==> src/rtl/phase_pkg.sv <==
// Shared definitions for the four-phase strobe deserialiser: FSM state type,
// default word width and phase-sequencing helpers.
package phase_pkg;

  localparam int unsigned WIDTH_DEFAULT = 8;

  typedef enum logic [2:0] {
    ST_IDLE,
    ST_PH1,
    ST_PH2,
    ST_PH3,
    ST_PH4
  } phase_state_e;

  function automatic phase_state_e next_phase(phase_state_e s);
    case (s)
      ST_PH1:  return ST_PH2;
      ST_PH2:  return ST_PH3;
      ST_PH3:  return ST_PH4;
      default: return ST_PH1;
    endcase
  endfunction

  // One-hot {p4,p3,p2,p1} strobe whose rise enters phase s.
  function automatic logic [3:0] phase_strobe(phase_state_e s);
    case (s)
      ST_PH1:  return 4'b0001;
      ST_PH2:  return 4'b0010;
      ST_PH3:  return 4'b0100;
      ST_PH4:  return 4'b1000;
      default: return 4'b0000;
    endcase
  endfunction

endpackage

==> src/rtl/phase_shift_reg_if.sv <==
// Strobe/serial input and word handshake bundle for phase_shift_reg.
// master = upstream divider plus consumer side, slave = the deserialiser.
interface phase_shift_reg_if #(
  parameter int unsigned WIDTH = phase_pkg::WIDTH_DEFAULT
);
  logic             p1;
  logic             p2;
  logic             p3;
  logic             p4;
  logic             din;
  logic             word_ready;
  logic             word_valid;
  logic [WIDTH-1:0] word_data;
  logic             phase_err;
  logic             overrun;

  modport master (
    output p1, p2, p3, p4, din, word_ready,
    input  word_valid, word_data, phase_err, overrun
  );

  modport slave (
    input  p1, p2, p3, p4, din, word_ready,
    output word_valid, word_data, phase_err, overrun
  );
endinterface

==> src/rtl/phase_edge_det.sv <==
// Strobe sampling flop plus rise detector. A rise is only reported once the
// strobe has been seen low after reset release, so a level held across reset is not an edge.
module phase_edge_det (
  input  logic clk,
  input  logic rst,
  input  logic strobe_i,
  output logic rise_o
);
  logic sample_q;
  logic prev_q;
  logic live_q;
  logic armed_q;

  always_ff @(posedge clk or negedge rst) begin
    if (!rst) begin
      sample_q <= 1'b0;
      prev_q   <= 1'b0;
      live_q   <= 1'b0;
      armed_q  <= 1'b0;
    end else begin
      sample_q <= strobe_i;
      prev_q   <= sample_q;
      live_q   <= 1'b1;
      // live_q marks sample_q as a real sample rather than its reset value
      if (live_q && !sample_q) armed_q <= 1'b1;
    end
  end

  assign rise_o = armed_q & sample_q & ~prev_q;
endmodule

==> src/rtl/phase_shift_reg.sv <==
// Four-phase strobe serial-to-parallel converter with valid/ready word output.
// Build macro PHASE_ORDER_CHK_EN enables the phase-order FSM and phase_err.
module phase_shift_reg
  import phase_pkg::*;
#(
  parameter int unsigned WIDTH = WIDTH_DEFAULT
) (
  input logic              clk,
  input logic              rst,
  phase_shift_reg_if.slave bus
);
  localparam int unsigned CW = $clog2(WIDTH + 1);

  logic [3:0]       rise;
  logic             din_q;
  logic             hold_q,  hold_d;
  logic [WIDTH-1:0] shreg_q, shreg_d;
  logic [CW-1:0]    cnt_q,   cnt_d;
  logic             valid_q, valid_d;
  logic [WIDTH-1:0] data_q,  data_d;
  logic             ovr_q,   ovr_d;
  logic             latch_en;
  logic             shift_en;
  logic             complete;
  logic             accept;
`ifdef PHASE_ORDER_CHK_EN
  phase_state_e     state_q, state_d;
  logic             err_q,   err_d;
`else
  logic             unused_rise;
  assign unused_rise = rise[1] ^ rise[3];
`endif

  phase_edge_det u_det_p1 (.clk(clk), .rst(rst), .strobe_i(bus.p1), .rise_o(rise[0]));
  phase_edge_det u_det_p2 (.clk(clk), .rst(rst), .strobe_i(bus.p2), .rise_o(rise[1]));
  phase_edge_det u_det_p3 (.clk(clk), .rst(rst), .strobe_i(bus.p3), .rise_o(rise[2]));
  phase_edge_det u_det_p4 (.clk(clk), .rst(rst), .strobe_i(bus.p4), .rise_o(rise[3]));

  assign complete = (cnt_q == CW'(WIDTH));
  assign accept   = valid_q & bus.word_ready;

  always_comb begin
    hold_d   = hold_q;
    shreg_d  = shreg_q;
    cnt_d    = cnt_q;
    valid_d  = valid_q;
    data_d   = data_q;
    ovr_d    = ovr_q;
    latch_en = 1'b0;
    shift_en = 1'b0;
`ifdef PHASE_ORDER_CHK_EN
    state_d  = state_q;
    err_d    = err_q;
    if (state_q == ST_IDLE) begin
      if (rise[0]) begin
        state_d  = ST_PH1;
        latch_en = 1'b1;
      end
    end else if (rise != 4'b0000) begin
      if (rise == phase_strobe(next_phase(state_q))) begin
        state_d  = next_phase(state_q);
        latch_en = rise[0];
        shift_en = rise[2];
      end else begin
        // Illegal order: abandon the partial word, keep shift register contents
        err_d   = 1'b1;
        state_d = ST_IDLE;
        cnt_d   = '0;
        hold_d  = 1'b0;
      end
    end
`else
    latch_en = rise[0];
    shift_en = rise[2];
`endif

    if (latch_en) hold_d = din_q;
    if (shift_en) begin
      shreg_d = {shreg_q[WIDTH-2:0], hold_q};
      cnt_d   = cnt_q + CW'(1);
    end

    if (accept) valid_d = 1'b0;
    if (complete) begin
      cnt_d = '0;
      // A word finishing under an unaccepted valid is dropped
      if (!valid_q || accept) begin
        data_d  = shreg_q;
        valid_d = 1'b1;
      end else begin
        ovr_d = 1'b1;
      end
    end
  end

  always_ff @(posedge clk or negedge rst) begin
    if (!rst) begin
      din_q   <= 1'b0;
      hold_q  <= 1'b0;
      shreg_q <= '0;
      cnt_q   <= '0;
      valid_q <= 1'b0;
      data_q  <= '0;
      ovr_q   <= 1'b0;
`ifdef PHASE_ORDER_CHK_EN
      state_q <= ST_IDLE;
      err_q   <= 1'b0;
`endif
    end else begin
      din_q   <= bus.din;
      hold_q  <= hold_d;
      shreg_q <= shreg_d;
      cnt_q   <= cnt_d;
      valid_q <= valid_d;
      data_q  <= data_d;
      ovr_q   <= ovr_d;
`ifdef PHASE_ORDER_CHK_EN
      state_q <= state_d;
      err_q   <= err_d;
`endif
    end
  end

  assign bus.word_valid = valid_q;
  assign bus.word_data  = data_q;
  assign bus.overrun    = ovr_q;
`ifdef PHASE_ORDER_CHK_EN
  assign bus.phase_err  = err_q;
`else
  assign bus.phase_err  = 1'b0;
`endif
endmodule

==> src/flat_wrapper.sv <==
// flat-port wrapper written by rule: the top's interface ports become plain ports
module phase_shift_reg_flat import phase_pkg::*;
#(
  parameter int unsigned WIDTH = WIDTH_DEFAULT
)
  (clk, rst, bus_p1, bus_p2, bus_p3, bus_p4, bus_din, bus_word_ready, bus_word_valid, bus_word_data, bus_phase_err, bus_overrun);
  phase_shift_reg_if #(.WIDTH(WIDTH)) bus_i ();
  input logic clk;
  input logic rst;
  input wire logic [$bits(bus_i.p1)-1:0] bus_p1;
  input wire logic [$bits(bus_i.p2)-1:0] bus_p2;
  input wire logic [$bits(bus_i.p3)-1:0] bus_p3;
  input wire logic [$bits(bus_i.p4)-1:0] bus_p4;
  input wire logic [$bits(bus_i.din)-1:0] bus_din;
  input wire logic [$bits(bus_i.word_ready)-1:0] bus_word_ready;
  output wire logic [$bits(bus_i.word_valid)-1:0] bus_word_valid;
  output wire logic [$bits(bus_i.word_data)-1:0] bus_word_data;
  output wire logic [$bits(bus_i.phase_err)-1:0] bus_phase_err;
  output wire logic [$bits(bus_i.overrun)-1:0] bus_overrun;
  assign bus_i.p1 = bus_p1;
  assign bus_i.p2 = bus_p2;
  assign bus_i.p3 = bus_p3;
  assign bus_i.p4 = bus_p4;
  assign bus_i.din = bus_din;
  assign bus_i.word_ready = bus_word_ready;
  assign bus_word_valid = bus_i.word_valid;
  assign bus_word_data = bus_i.word_data;
  assign bus_phase_err = bus_i.phase_err;
  assign bus_overrun = bus_i.overrun;
  phase_shift_reg #(.WIDTH(WIDTH)) u_core (.clk(clk), .rst(rst), .bus(bus_i));
endmodule
==> config.mk <==
export PLATFORM = asap7
export DESIGN_NAME = phase_shift_reg_flat
export DESIGN_NICKNAME = d
export VERILOG_FILES = /design/src/rtl/phase_pkg.sv /design/src/rtl/phase_shift_reg_if.sv /design/src/rtl/phase_edge_det.sv /design/src/rtl/phase_shift_reg.sv /design/src/flat_wrapper.sv
export SDC_FILE = /design/constraint.sdc
export NUM_CORES = 1
export LEC_CHECK = 0
export ABC_CLOCK_PERIOD_IN_PS = 242
export BUFFER_PORTS_ARGS = -buffer_cell BUFx2_ASAP7_75t_R
export CAP_MARGIN = 0
export CELL_PAD_IN_SITES_DETAIL_PLACEMENT = 1
export CELL_PAD_IN_SITES_GLOBAL_PLACEMENT = 2
export CORE_AREA = 0.5 0.5 7 8.7
export CORNER = TC
export DETAILED_ROUTE_END_ITERATION = 7
export DIE_AREA = 0 0 7.5 9.2
export PLACE_DENSITY_LB_ADDON = 0.25
export SLEW_MARGIN = 0
export SYNTH_ARGS = -nofsm -noshare
export SYNTH_HDL_FRONTEND = slang
export SYNTH_HIERARCHICAL = 1
export SYNTH_MINIMUM_KEEP_SIZE = 0
export SYNTH_SLANG_ARGS = --single-unit
==> constraint.sdc <==
# times in ps, capacitances in fF
create_clock -name clk -period 242 [get_ports clk]
set_input_delay 36.3 -clock clk [delete_from_list [all_inputs] [get_ports clk]]
set_output_delay 36.3 -clock clk [all_outputs]
set_load 1 [all_outputs]
==> results, run 1 <==
- The initial DRC count is 31.
- Along the worst path, the maximum fanout reaches 10.
- The global-route congestion overflow total is 0.
- The share of post-route cells with drive strength above 1 is 30.7%.
- The leading area contributor after synthesis is DFFASRHQNx1.
- The routed via count divided by cell count is 5.11.
- Dividing total power by cell area gives a power density of 16600 nW/um^2.
- The final number of setup-violating endpoints is 0.
- Adding up every negative setup slack in the final design gives 0 ps.
- Routability-driven placement finished with a final weighted congestion of 0.485.
- Port buffering added 15 buffers.
- The run finished with clean final reports.
- The maximum buffer depth of the clock tree is 2.
- After layout, the minimum clock period comes to 213 ps.
- The final-report hold violation count was 0.
- The simple-gate area share of the yosys netlist is 15.5%.
- The share of the clock period used by the worst path is 88.0%.
- After clock tree synthesis, the flow added hold-fix buffers numbering 6.
- The maximum number of pins on one net before global-route repair is 33.
- The area growth from synthesis to layout is 25.7%.
- IR analysis of the VDD net gives a maximum drop of 2540 uV.
- The post-CTS clock slew at the launch and capture registers of the worst setup and hold paths is 29 ps.
- In this run, synthesis produced a sequential element count of 32.
- The number of nets in the layout is 184.
- The count of placed standard cells including taps is 223.
- The synthesized netlist devotes 13.9% of its cell area to compound gates.
- TritonCTS built the clock tree.
- From bottom edge to top edge, the die measures 9.20 um.
- Counting cells, the worst reg-to-reg path comes to 6.
- The cell with the most instances after synthesis is DFFASRHQNx1.
- The synthesized-area fraction occupied by adder cells is 0%.
- Counting every sink on the clock net gives 32.
- The worst setup path is of the reg2reg kind.
- The worst reg2reg path endpoint is u_core/shreg_q[5].
- The nature of the critical path endpoint is a register.
- The insertion delay to the later sink of the worst-skew pair is 50 ps.
- The post-detailed-routing wire length is 307 um.
- After detailed routing, the number of remaining DRC violations is 0.
- The post-synthesis cell count is 118.
- After the flow finishes, the layout carries non-filler instances totaling 236.
- Sorting the synthesized cells by area gives the leading types as DFFASRHQNx1 (61%), AOI21x1 (7.6%), AND5x1 (4.7%).
- The clock tree root driver cell is BUFx2.
- The fraction of synthesized cell area in xor and xnor cells is 0.806%.
- After synthesis, the mean cell area works out to 0.169 sq um.
- Global routing used 6.20% of the available tracks.
- The clock tree synthesis step divided the H-tree into 2 levels.
- In the synthesized netlist, the cells that appear most often are DFFASRHQNx1 (32), INVx1 (16), AOI21x1 (13).
- The remaining antenna violation count is 0.
- The endpoint required time on the critical path is 277 ps.
- The final route contains 1207 vias.
- The die extent in x is 7.50 um.
- The setup check on the worst reg-to-reg path leaves a slack of 29 ps.
- Setup repair after global routing left no endpoint under its margin.
- The number of max-slew violations in the final report is 0.
- After clock tree synthesis, the setup repair step added 0 buffers.
- The floorplan has 30 rows.
- Static timing analysis puts the maximum clock frequency at 4700 MHz.
- In this run, distinct cell masters in the synthesized netlist total 26.
- The first-pass GRT wire length is 531 um.
- Summing the sequential cell areas from Yosys gives 61.0% of the chip area.
- After synthesis, the largest family of logic cells by area is simple AND/OR/NAND/NOR gates.
- The number of top-level pins is 19.
- The floorplan step defined a die boundary enclosing 69.0 sq um.
- Headroom to the max-slew limit came out at 57.4%.
- STA classifies the critical path startpoint as a register.
- Max-cap violations in this run came to 0.
- The core region is 52.1 sq um.
- The warning count from the yosys run is 35.
- The number of global-route vias before repair came to 1229.
- After synthesis, the share of flip-flops with an asynchronous set or reset is 100%.
- The placed wire-length estimate is 233 um.
- In the synthesized netlist the dominant register cell turns out to be DFFASRHQNx1.
- The leakage component of the power is 16.3 nW.
- The mapped netlist covers 19.9 sq um.
- The type of the tightest min-delay check is in2async.
- In this run the critical register-to-register path is launched from u_core/u_det_p3/sample_q.
- The arrival time of the worst setup path is 248 ps.
- The per-cell routed wire length is 1.30 um.
- The worst-case clock skew is 4.74 ps.
- The portion of synthesized cell area occupied by the leading cell type is 61.0%.
- 0 antenna diodes ended up in the layout.
- For this configuration, the core starts out at a cell density of 38.2%.
- The first detailed-routing pass ran for 2 iterations.
- The number of buffers added by the clock tree synthesis step is 5.
- Post-CTS repair changed the size of 0 cells.
- The slew at the pin closest to its max-slew limit is 136 ps.
how the worst max path moves through the flow:
stage	startpoint	end	slack, ps	cells past startpoint
after floorplan	u_core/u_det_p3/sample_q	u_core/cnt_q[2]	22	6
after global placement	u_core/u_det_p3/sample_q	u_core/cnt_q[2]	35	5
after detailed placement	u_core/u_det_p3/sample_q	u_core/shreg_q[5]	33	6
after CTS	u_core/u_det_p3/sample_q	u_core/shreg_q[5]	28	6
after global routing	u_core/u_det_p3/armed_q	u_core/shreg_q[5]	21	6
final	u_core/u_det_p3/sample_q	u_core/shreg_q[5]	29	6
layout make-up:
cell class / count / area (sq um)
clock buffer: 7 / 0.642
fill: 343 / 27.1
inverter: 19 / 0.948
multi-input combinational: 57 / 6.02
sequential: 32 / 12.1
tap: 60 / 1.75
tie: 35 / 1.53
timing repair buffer: 26 / 1.97
layout by cell type (no fill, tap or decap):
master and count:
TIEHIx1 34, DFFASRHQNx1 32, BUFx2 27, INVx1 16, AOI21x1 13, AND5x1 8, AND2x2 7, NAND2x1 5
BUFx3 5, OA21x2 4, OAI21x1 4, AO21x1 3, OR3x1 2, NOR2x1 2, INVx4 2, AND3x2 2
BUFx10 1, NAND2x2 1, OR2x2 1, INVx3 1, XOR2x2 1, OA211x2 1, OR5x2 1, AND3x1 1
OR4x1 1, TIELOx1 1
through the flow:
stage	power [W]	area, sq um	setup slack, ps	util [%]	hold slack [ps]
finish	0.000414	25.0	29.1	48.0	4.84
detailed placement	0.000327	23.9	32.6	45.9	41.8
global route	0.000430	25.0	20.5	48.0	5.53
global placement	0.000322	23.9	35.5	45.9	41.8
CTS	0.000417	25.0	28.3	48.0	5.24
floorplan	0.000290	21.2	21.7	-	15.1
power by group:
group	leakage, nW	switching (W)	total (W)	internal, W
Sequential	6.11	0.0000271	0.000212	0.000185
Combinational	9.52	0.0000566	0.000110	0.0000536
Clock	0.716	0.0000496	0.0000919	0.0000423
Total	16.3	0.000133	0.000414	0.000281
cells by family after synthesis:
group	after synthesis
flops	32
simple gates	31
compound gates	25
buf+inv	25
other cells	4
xor+xnor	1
layer usage:
layer  routed length [um]  part of all wire, %  GRT usage (%)
M2                    102                   33           10.4
M3                    179                   58           14.3
M4                     16                  5.2           2.64
M5                      9                  2.9           2.67
M6                      0                    0              0
M7                      0                    0              0
critical path, stage by stage (launching register included):
cell and delay [ps]:
DFFASRHQNx1 71, INVx4 14, AND3x2 33, INVx3 11, BUFx3 29, NAND2x1 15
OA21x2 23
No activity file was read; power rests on OpenSTA's default activity.
==> inputs of run 2 (changes only) <==
--- a/config.mk
+++ b/config.mk
@@ -14,6 +14,7 @@
 export CORNER = TC
 export DETAILED_ROUTE_END_ITERATION = 7
 export DIE_AREA = 0 0 7.5 9.2
+export MAX_ROUTING_LAYER = M5
 export PLACE_DENSITY_LB_ADDON = 0.25
 export SLEW_MARGIN = 0
 export SYNTH_ARGS = -nofsm -noshare
==> run 2 against run 1 <==
Compared with the run above: global-route usage grew 1.6 points; clock skew grew 0.17 ps; count of clock-buffer cells in the layout is the same; clock power shrank 0.7%; routed wire length shrank 2.6%; die area is the same; sequential share of layout area is the same; combinational power is essentially flat; critical path type unchanged.
==> results, run 2 (synthesized netlist as in run 1, its figures left out) <==
- The post-CTS setup-driven buffer insertion count is 0 (unchanged).
- The number of global-route vias before repair is 1222 (-0.57%).
- The number of inserted filler cells in the final layout came to 349 (+1.7%).
- The wire length on M2 came to 103 um (+0.98%).
- The net switching fraction of the power came to 32.0% (-0.20 points).
- The clock network power share is 22.1% (about the same).
- The number of clock sinks is 32 (unchanged).
- The worst-case headroom to the max-slew limit was 57.4% (about the same).
- The placer's final routability congestion estimate came to 0.504 (+3.9%).
- The leakage component of the power was 16.3 nW (unchanged).
- The DRC violations left is 0 (unchanged).
- The number of buffers added by the clock tree synthesis step is 5 (unchanged).
- The total number of vias is 1182 (-2.1%).
- The M3 wire length is 173 um (-3.4%).
- The total of buffers placed on input and output ports was 15 (unchanged).
- The fraction of power consumed by sequential logic came to 51.4% (+0.2 points).
- The number of top-level pins is 19 (unchanged).
- The fmax is 4720 MHz (+0.40%).
- The effective utilization at floorplan came to 38.2% (unchanged).
- The worst setup path is launched from a register.
- The worst-case clock skew is 4.91 ps (+0.168 ps).
- The final number of setup-violating endpoints is 0 (unchanged).
- The insertion delay to the later sink of the worst-skew pair is 50 ps (about the same).
- The maximum buffer depth of the clock tree is 2 (unchanged).
- The number of nets in the layout came to 184 (unchanged).
- The top routing layer in use is M5.
- The cell area power density is 16500 nW/um^2 (-0.28%).
- The switching power of the nets is 0.000132 W (-0.89%).
- The type of the tightest min-delay check is in2async.
- The number of max-capacitance violations reported was 0 (unchanged).
- The final-report hold violation count is 0 (unchanged).
- The global-route congestion overflow total is 0 (unchanged).
- The type of the setup path with the least slack is reg2reg.
- The cell-internal power is 0.000281 W (about the same).
- The deepest level of the CTS H-tree is 2 (unchanged).
- The proportion of power drawn by combinational gates is 26.5% (about the same).
- The global router's overall resource usage came to 7.78% (+1.6 points).
- The per-cell routed wire length is 1.27 um (-2.6%).
- The area enclosed by the die boundary is 69.0 sq um (unchanged).
- The slew at the pin closest to its max-slew limit is 136 ps (+0.0371 ps).
- The register-to-register setup slack is 30 ps (about the same).
- The standard cell core area was 52.1 sq um (unchanged).
- The number of max-slew violations in the final report is 0 (unchanged).
- The arrival time of the worst setup path is 246 ps (about the same).
- The vertical die dimension is 9.20 um (unchanged).
- The number of resized instances in the post-cts repair step is 0 (unchanged).
- The worst IR drop on VDD is 2210 uV (-13%).
- The share of the clock period used by the worst path is 87.6% (-0.35 points).
- The number of cells on the worst reg-to-reg path is 5 (-1).
- The nature of the critical path endpoint is a register.
- The flow ran to the end, and the final reports show no timing, DRC or antenna violations.
- The initial DRC count was 29 (-6.5%).
- The maximum fanout count along the critical path is 4 (-6).
- The die extent in x came to 7.50 um (unchanged).
- The M4 wirelength from detailed routing is 14 um (-13%).
- The placed wire-length estimate is 230 um (-1.1%).
- The clock tree from TritonCTS is done.
- The number of hold-repair buffers added at the cts stage was 6 (unchanged).
- The library cell used most frequently in the layout, excluding fill and tap cells, is TIEHIx1.
- The setup total negative slack is 0 ps (unchanged).
- The remaining antenna violation count is 0 (unchanged).
- The clock tree root driver cell is BUFx2.
- The detailed-router iteration count before antenna repair is 2 (unchanged).
- The post-CTS clock slew at the launch and capture registers of the worst setup and hold paths is 29 ps (about the same).
- The final hold slack is 4.24 ps (-0.600 ps).
- The maximum number of pins on one net before global-route repair is 33 (unchanged).
- The startpoint identified for the worst register-to-register timing path is u_core/u_det_p3/sample_q.
- The first-pass GRT wire length is 523 um (-1.5%).
- The antenna diode count is 0 (unchanged).
- The area growth from synthesis to layout came to 25.7% (unchanged).
- In this run the critical register-to-register path is captured at u_core/cnt_q[2].
- The final critical delay including setup and external delays was 212 ps (-0.851 ps).
- The share of post-route cells with drive strength above 1 is 30.7% (unchanged).
- Setup repair after global routing left no endpoint under its margin.
- The total number of placement rows is 30 (unchanged).
- The routed via count divided by cell count is 5.01 (-2.1%).
- The post-detailed-routing wire length is 299 um (-2.6%).
- The endpoint required time on the critical path is 276 ps (about the same).
- The top cell types in the final layout, fill and taps aside, are TIEHIx1 (34), DFFASRHQNx1 (32), BUFx2 (27).
[run 2: per-layer routing]
layer / vias to the layer above / GRT usage (%)
M6: 0 / -
M5: 0 / 2.05
M1: 464 / -
M7: - / -
M4: 11 / 2.52
M3: 32 / 13.6
M2: 675 / 10.8
[run 2: metrics by stage]
step           instance area (sq um)  power, W  instances  utilization, %  setup slack [ps]
6_report                        25.0  0.000413        236            48.0              30.0
5_1_grt                         25.0  0.000428        236            48.0              23.8
4_1_cts                         25.0  0.000416        236            48.0              28.9
3_5_place_dp                    23.9  0.000326        223            45.9              33.0
3_3_place_gp                    23.9  0.000322        223            45.9              35.5
2_1_floorplan                   21.2  0.000290        149               -              21.7
[run 2: worst max path at each step]
stage	from	endpoint	slack (ps)	depth (start not counted)
after floorplan	u_core/u_det_p3/sample_q	u_core/cnt_q[2]	22	6
final	u_core/u_det_p3/sample_q	u_core/cnt_q[2]	30	5
after CTS	u_core/u_det_p3/sample_q	u_core/shreg_q[5]	29	6
after global routing	u_core/u_det_p3/armed_q	u_core/shreg_q[5]	24	6
after global placement	u_core/u_det_p3/sample_q	u_core/cnt_q[2]	35	5
after detailed placement	u_core/u_det_p3/sample_q	u_core/shreg_q[5]	33	6
[run 2: power by group through the flow]
stage / combinational [W] / sequential [W] / clock [W]
6_report: 0.000110 / 0.000212 / 0.0000913
5_1_grt: 0.000116 / 0.000215 / 0.0000973
4_1_cts: 0.000110 / 0.000213 / 0.0000934
3_5_place_dp: 0.000108 / 0.000218 / 0
3_3_place_gp: 0.000106 / 0.000216 / 0
2_1_floorplan: 0.0000701 / 0.000220 / 0
[run 2: area by class of cell]
class / count / area, sq um / area share [%]
Sequential cell: 32 / 12.1 / 48.5
Inverter: 19 / 0.948 / 3.79
Multi-Input combinational cell: 57 / 6.02 / 24.1
Tap cell: 60 / 1.75 / 7.00
Timing Repair Buffer: 26 / 1.97 / 7.88
Tie cell: 35 / 1.53 / 6.13
Clock buffer: 7 / 0.642 / 2.57
[run 2: worst max-delay path: stages, from the launching register on]
cell and delay [ps]:
DFFASRHQNx1 71, INVx4 14, AND3x2 33, INVx3 10, OR3x1 34, XOR2x2 36
==> inputs of run 3 (changes only) <==
--- a/config.mk
+++ b/config.mk
@@ -16,6 +16,7 @@
 export DIE_AREA = 0 0 7.5 9.2
 export MAX_ROUTING_LAYER = M5
 export PLACE_DENSITY_LB_ADDON = 0.25
+export SETUP_SLACK_MARGIN = 50.0
 export SLEW_MARGIN = 0
 export SYNTH_ARGS = -nofsm -noshare
 export SYNTH_HDL_FRONTEND = slang
==> run 3 against run 2 <==
Compared with the run above: sequential power hardly changed; total power increased by 9.2%; highest routed layer unchanged; final cell count rose by 6.8%; largest cell class unchanged; setup slack gained 9.4 ps; utilization rose by 3.4 points; die area unchanged; combinational power is 30% higher.
==> results, run 3 (synthesized netlist as in run 1, its figures left out) <==
- The global router's overall resource usage is 7.92% (+0.14 points).
- The placer's final routability congestion estimate is 0.506 (+0.48%).
- The number of buffers added by the clock tree synthesis step came to 5 (unchanged).
- The post-detailed-routing wire length is 329 um (+10%).
- TritonCTS built the clock tree.
- The per-cell routed wire length is 1.31 um (+3.0%).
- The area enclosed by the die boundary is 69.0 sq um (unchanged).
- The global-route congestion overflow total is 0 (unchanged).
- The maximum number of pins on one net before global-route repair is 33 (unchanged).
- The number of clock sinks was 32 (unchanged).
- The maximum buffer depth of the clock tree is 2 (unchanged).
- The share of the clock period used by the worst path is 83.7% (-3.9 points).
- The number of max-capacitance violations reported is 0 (unchanged).
- The antenna diode count is 0 (unchanged).
- The library cell used most frequently in the layout, excluding fill and tap cells, is TIEHIx1.
- The maximum fanout count along the critical path is 5 (+1).
- The total number of placement rows is 30 (unchanged).
- The endpoint required time on the critical path came to 277 ps (about the same).
- The final number of setup-violating endpoints is 0 (unchanged).
- Walking the worst path, the cells encountered are INVx4 -> AND3x4 -> INVx4 -> OR3x1 -> XOR2x2.
- The worst path buffer plus inverter count is 2 (unchanged).
- The setup total negative slack is 0 ps (unchanged).
- The vertical die dimension is 9.20 um (unchanged).
- The remaining antenna violation count was 0 (unchanged).
- The DRC violations left is 0 (unchanged).
- The count of placed standard cells including taps came to 222 (-0.45%).
- The worst-case headroom to the max-slew limit is 53.3% (-4.1 points).
- The initial DRC count was 10 (-66%).
- The final core utilization was 51.5% (+3.4 points).
- The routed via count divided by cell count is 5.08 (+1.5%).
- The worst IR drop on VDD is 2610 uV (+18%).
- The flow ran to the end, and the final reports show no timing, DRC or antenna violations.
- The number of global-route vias before repair is 1208 (-1.1%).
- The cell area power density came to 16800 nW/um^2 (+1.9%).
- The register area is 12.1 sq um (unchanged).
- The final critical delay including setup and external delays is 203 ps (-9.39 ps).
- The die extent in x was 7.50 um (unchanged).
- The share of post-route cells with drive strength above 1 is 37.5% (+6.8 points).
- The number of nets in the layout is 200 (+8.7%).
- The most prevalent standard cell on the critical path is INVx4.
- The area growth from synthesis to layout is 34.7%.
- In this run the clock root is driven by a BUFx2.
- The effective utilization at floorplan was 38.2% (unchanged).
- The placement-stage worst setup slack is 21.2 ps (-11.8 ps).
- The arrival time of the worst setup path is 238 ps (-9 ps).
- The slew at the pin closest to its max-slew limit came to 149 ps (+13.0 ps).
- The type of the setup path with the least slack is reg2reg.
- The post-CTS clock slew at the launch and capture registers of the worst setup and hold paths is 28 ps (about the same).
- Setup repair after global routing could not meet its margin everywhere.
- The final cell count without fillers is 252 (+6.8%).
- The number of top-level pins came to 19 (unchanged).
- The fmax came to 4940 MHz (+4.6%).
- The total number of vias is 1281 (+8.4%).
- The cell family contributing the most delay on the critical path is flip-flops.
- The detailed-router iteration count before antenna repair is 2 (unchanged).
- The worst-case clock skew is 4.18 ps (-0.729 ps).
- STA classifies the critical path startpoint as a register.
- The final-report hold violation count came to 0 (unchanged).
- The total of buffers placed on input and output ports is 15 (unchanged).
- The deepest level of the CTS H-tree was 2 (unchanged).
- The min-delay analysis places its worst path in the category in2async.
- In the layout the commonest cells are TIEHIx1 (34), DFFASRHQNx1 (32), BUFx2 (24).
- The worst setup path is captured at a register.
- The number of max-slew violations in the final report is 0 (unchanged).
- The final hold slack is 0.772 ps (-3.47 ps).
- The insertion delay to the later sink of the worst-skew pair is 50 ps (about the same).
- The first-pass GRT wire length was 535 um (+2.3%).
- The footprint of the multi-input gates is 6.20 sq um (+2.9%).
- The placed wire-length estimate came to 227 um (-1.2%).
- The standard cell core area is 52.1 sq um (unchanged).
- The number of inserted filler cells in the final layout was 370 (+6.0%).
- The cell with the largest stage delay on the worst path is DFFASRHQNx1.
- The maximum cell stage delay along the critical path was 71 ps (about the same).
- The leakage component of the power is 19.6 nW (+20%).
- The minimum setup slack in the final design came to 39.4 ps (+9.39 ps).
## run 3: what timing repair did
| action | in CTS | in global routing |
|---|---|---|
| hold endpoints to repair | 3 | 0 |
| setup endpoints to repair | 15 | 25 |
| setup buffers | 6 | 11 |
| resized for setup | 5 | 2 |
| pin swaps | 0 | 10 |
| hold buffers | 6 | 0 |
## run 3: final timing paths
| path | from | to | slack (ps) | depth (start not counted) |
|---|---|---|---|---|
| worst max-delay path | u_core/u_det_p3/sample_q | u_core/cnt_q[2] | 39 | 5 |
| worst min-delay path | rst | u_core/bus.word_valid | 0.8 | 1 |
| worst max register to register | u_core/u_det_p3/sample_q | u_core/cnt_q[2] | 39 | 5 |
| worst min register to register | u_core/u_det_p3/live_q | u_core/u_det_p3/armed_q | 52 | 1 |
| max in group asynchronous | rst | u_core/u_det_p3/prev_q | 199 | 1 |
| min in group clk | bus_din | u_core/din_q | 16 | 3 |
## run 3: worst reg2reg max path: stages, from the launching register on
cell         delay [ps]
DFFASRHQNx1          71
INVx4                12
AND3x4               30
INVx4                10
OR3x1                31
XOR2x2               35
## run 3: final cells by class
type                    count  area share (%)
inverters                  19            3.65
tie cells                  35            5.72
well taps                  60            6.53
flip-flops and latches     32            45.3
multi-input cells          57            23.1
repair buffers             42            13.0
clock buffers               7            2.67
## run 3: per-layer routing
layer	routed length [um]	GRT usage [%]	vias up	share of wire [%]
M3	189	13.6	38	57
M6	0	-	0	0
M2	117	11.3	736	36
M5	7	2.11	0	2.1
M4	15	2.40	11	4.6
M7	0	-	-	0
M1	-	-	496	-
## run 3: through the flow
stage	total power [W]	area [sq um]
floorplan	0.000290	21.3
global placement	0.000322	23.8
detailed placement	0.000327	23.8
CTS	0.000433	25.8
global route	0.000468	26.8
finish	0.000451	26.8
## run 3: report_power, final
group | internal (W) | switching (W) | total, W
combinational | 0.0000774 | 0.0000659 | 0.000143
sequential | 0.000185 | 0.0000249 | 0.000210
clock | 0.0000486 | 0.0000493 | 0.0000979
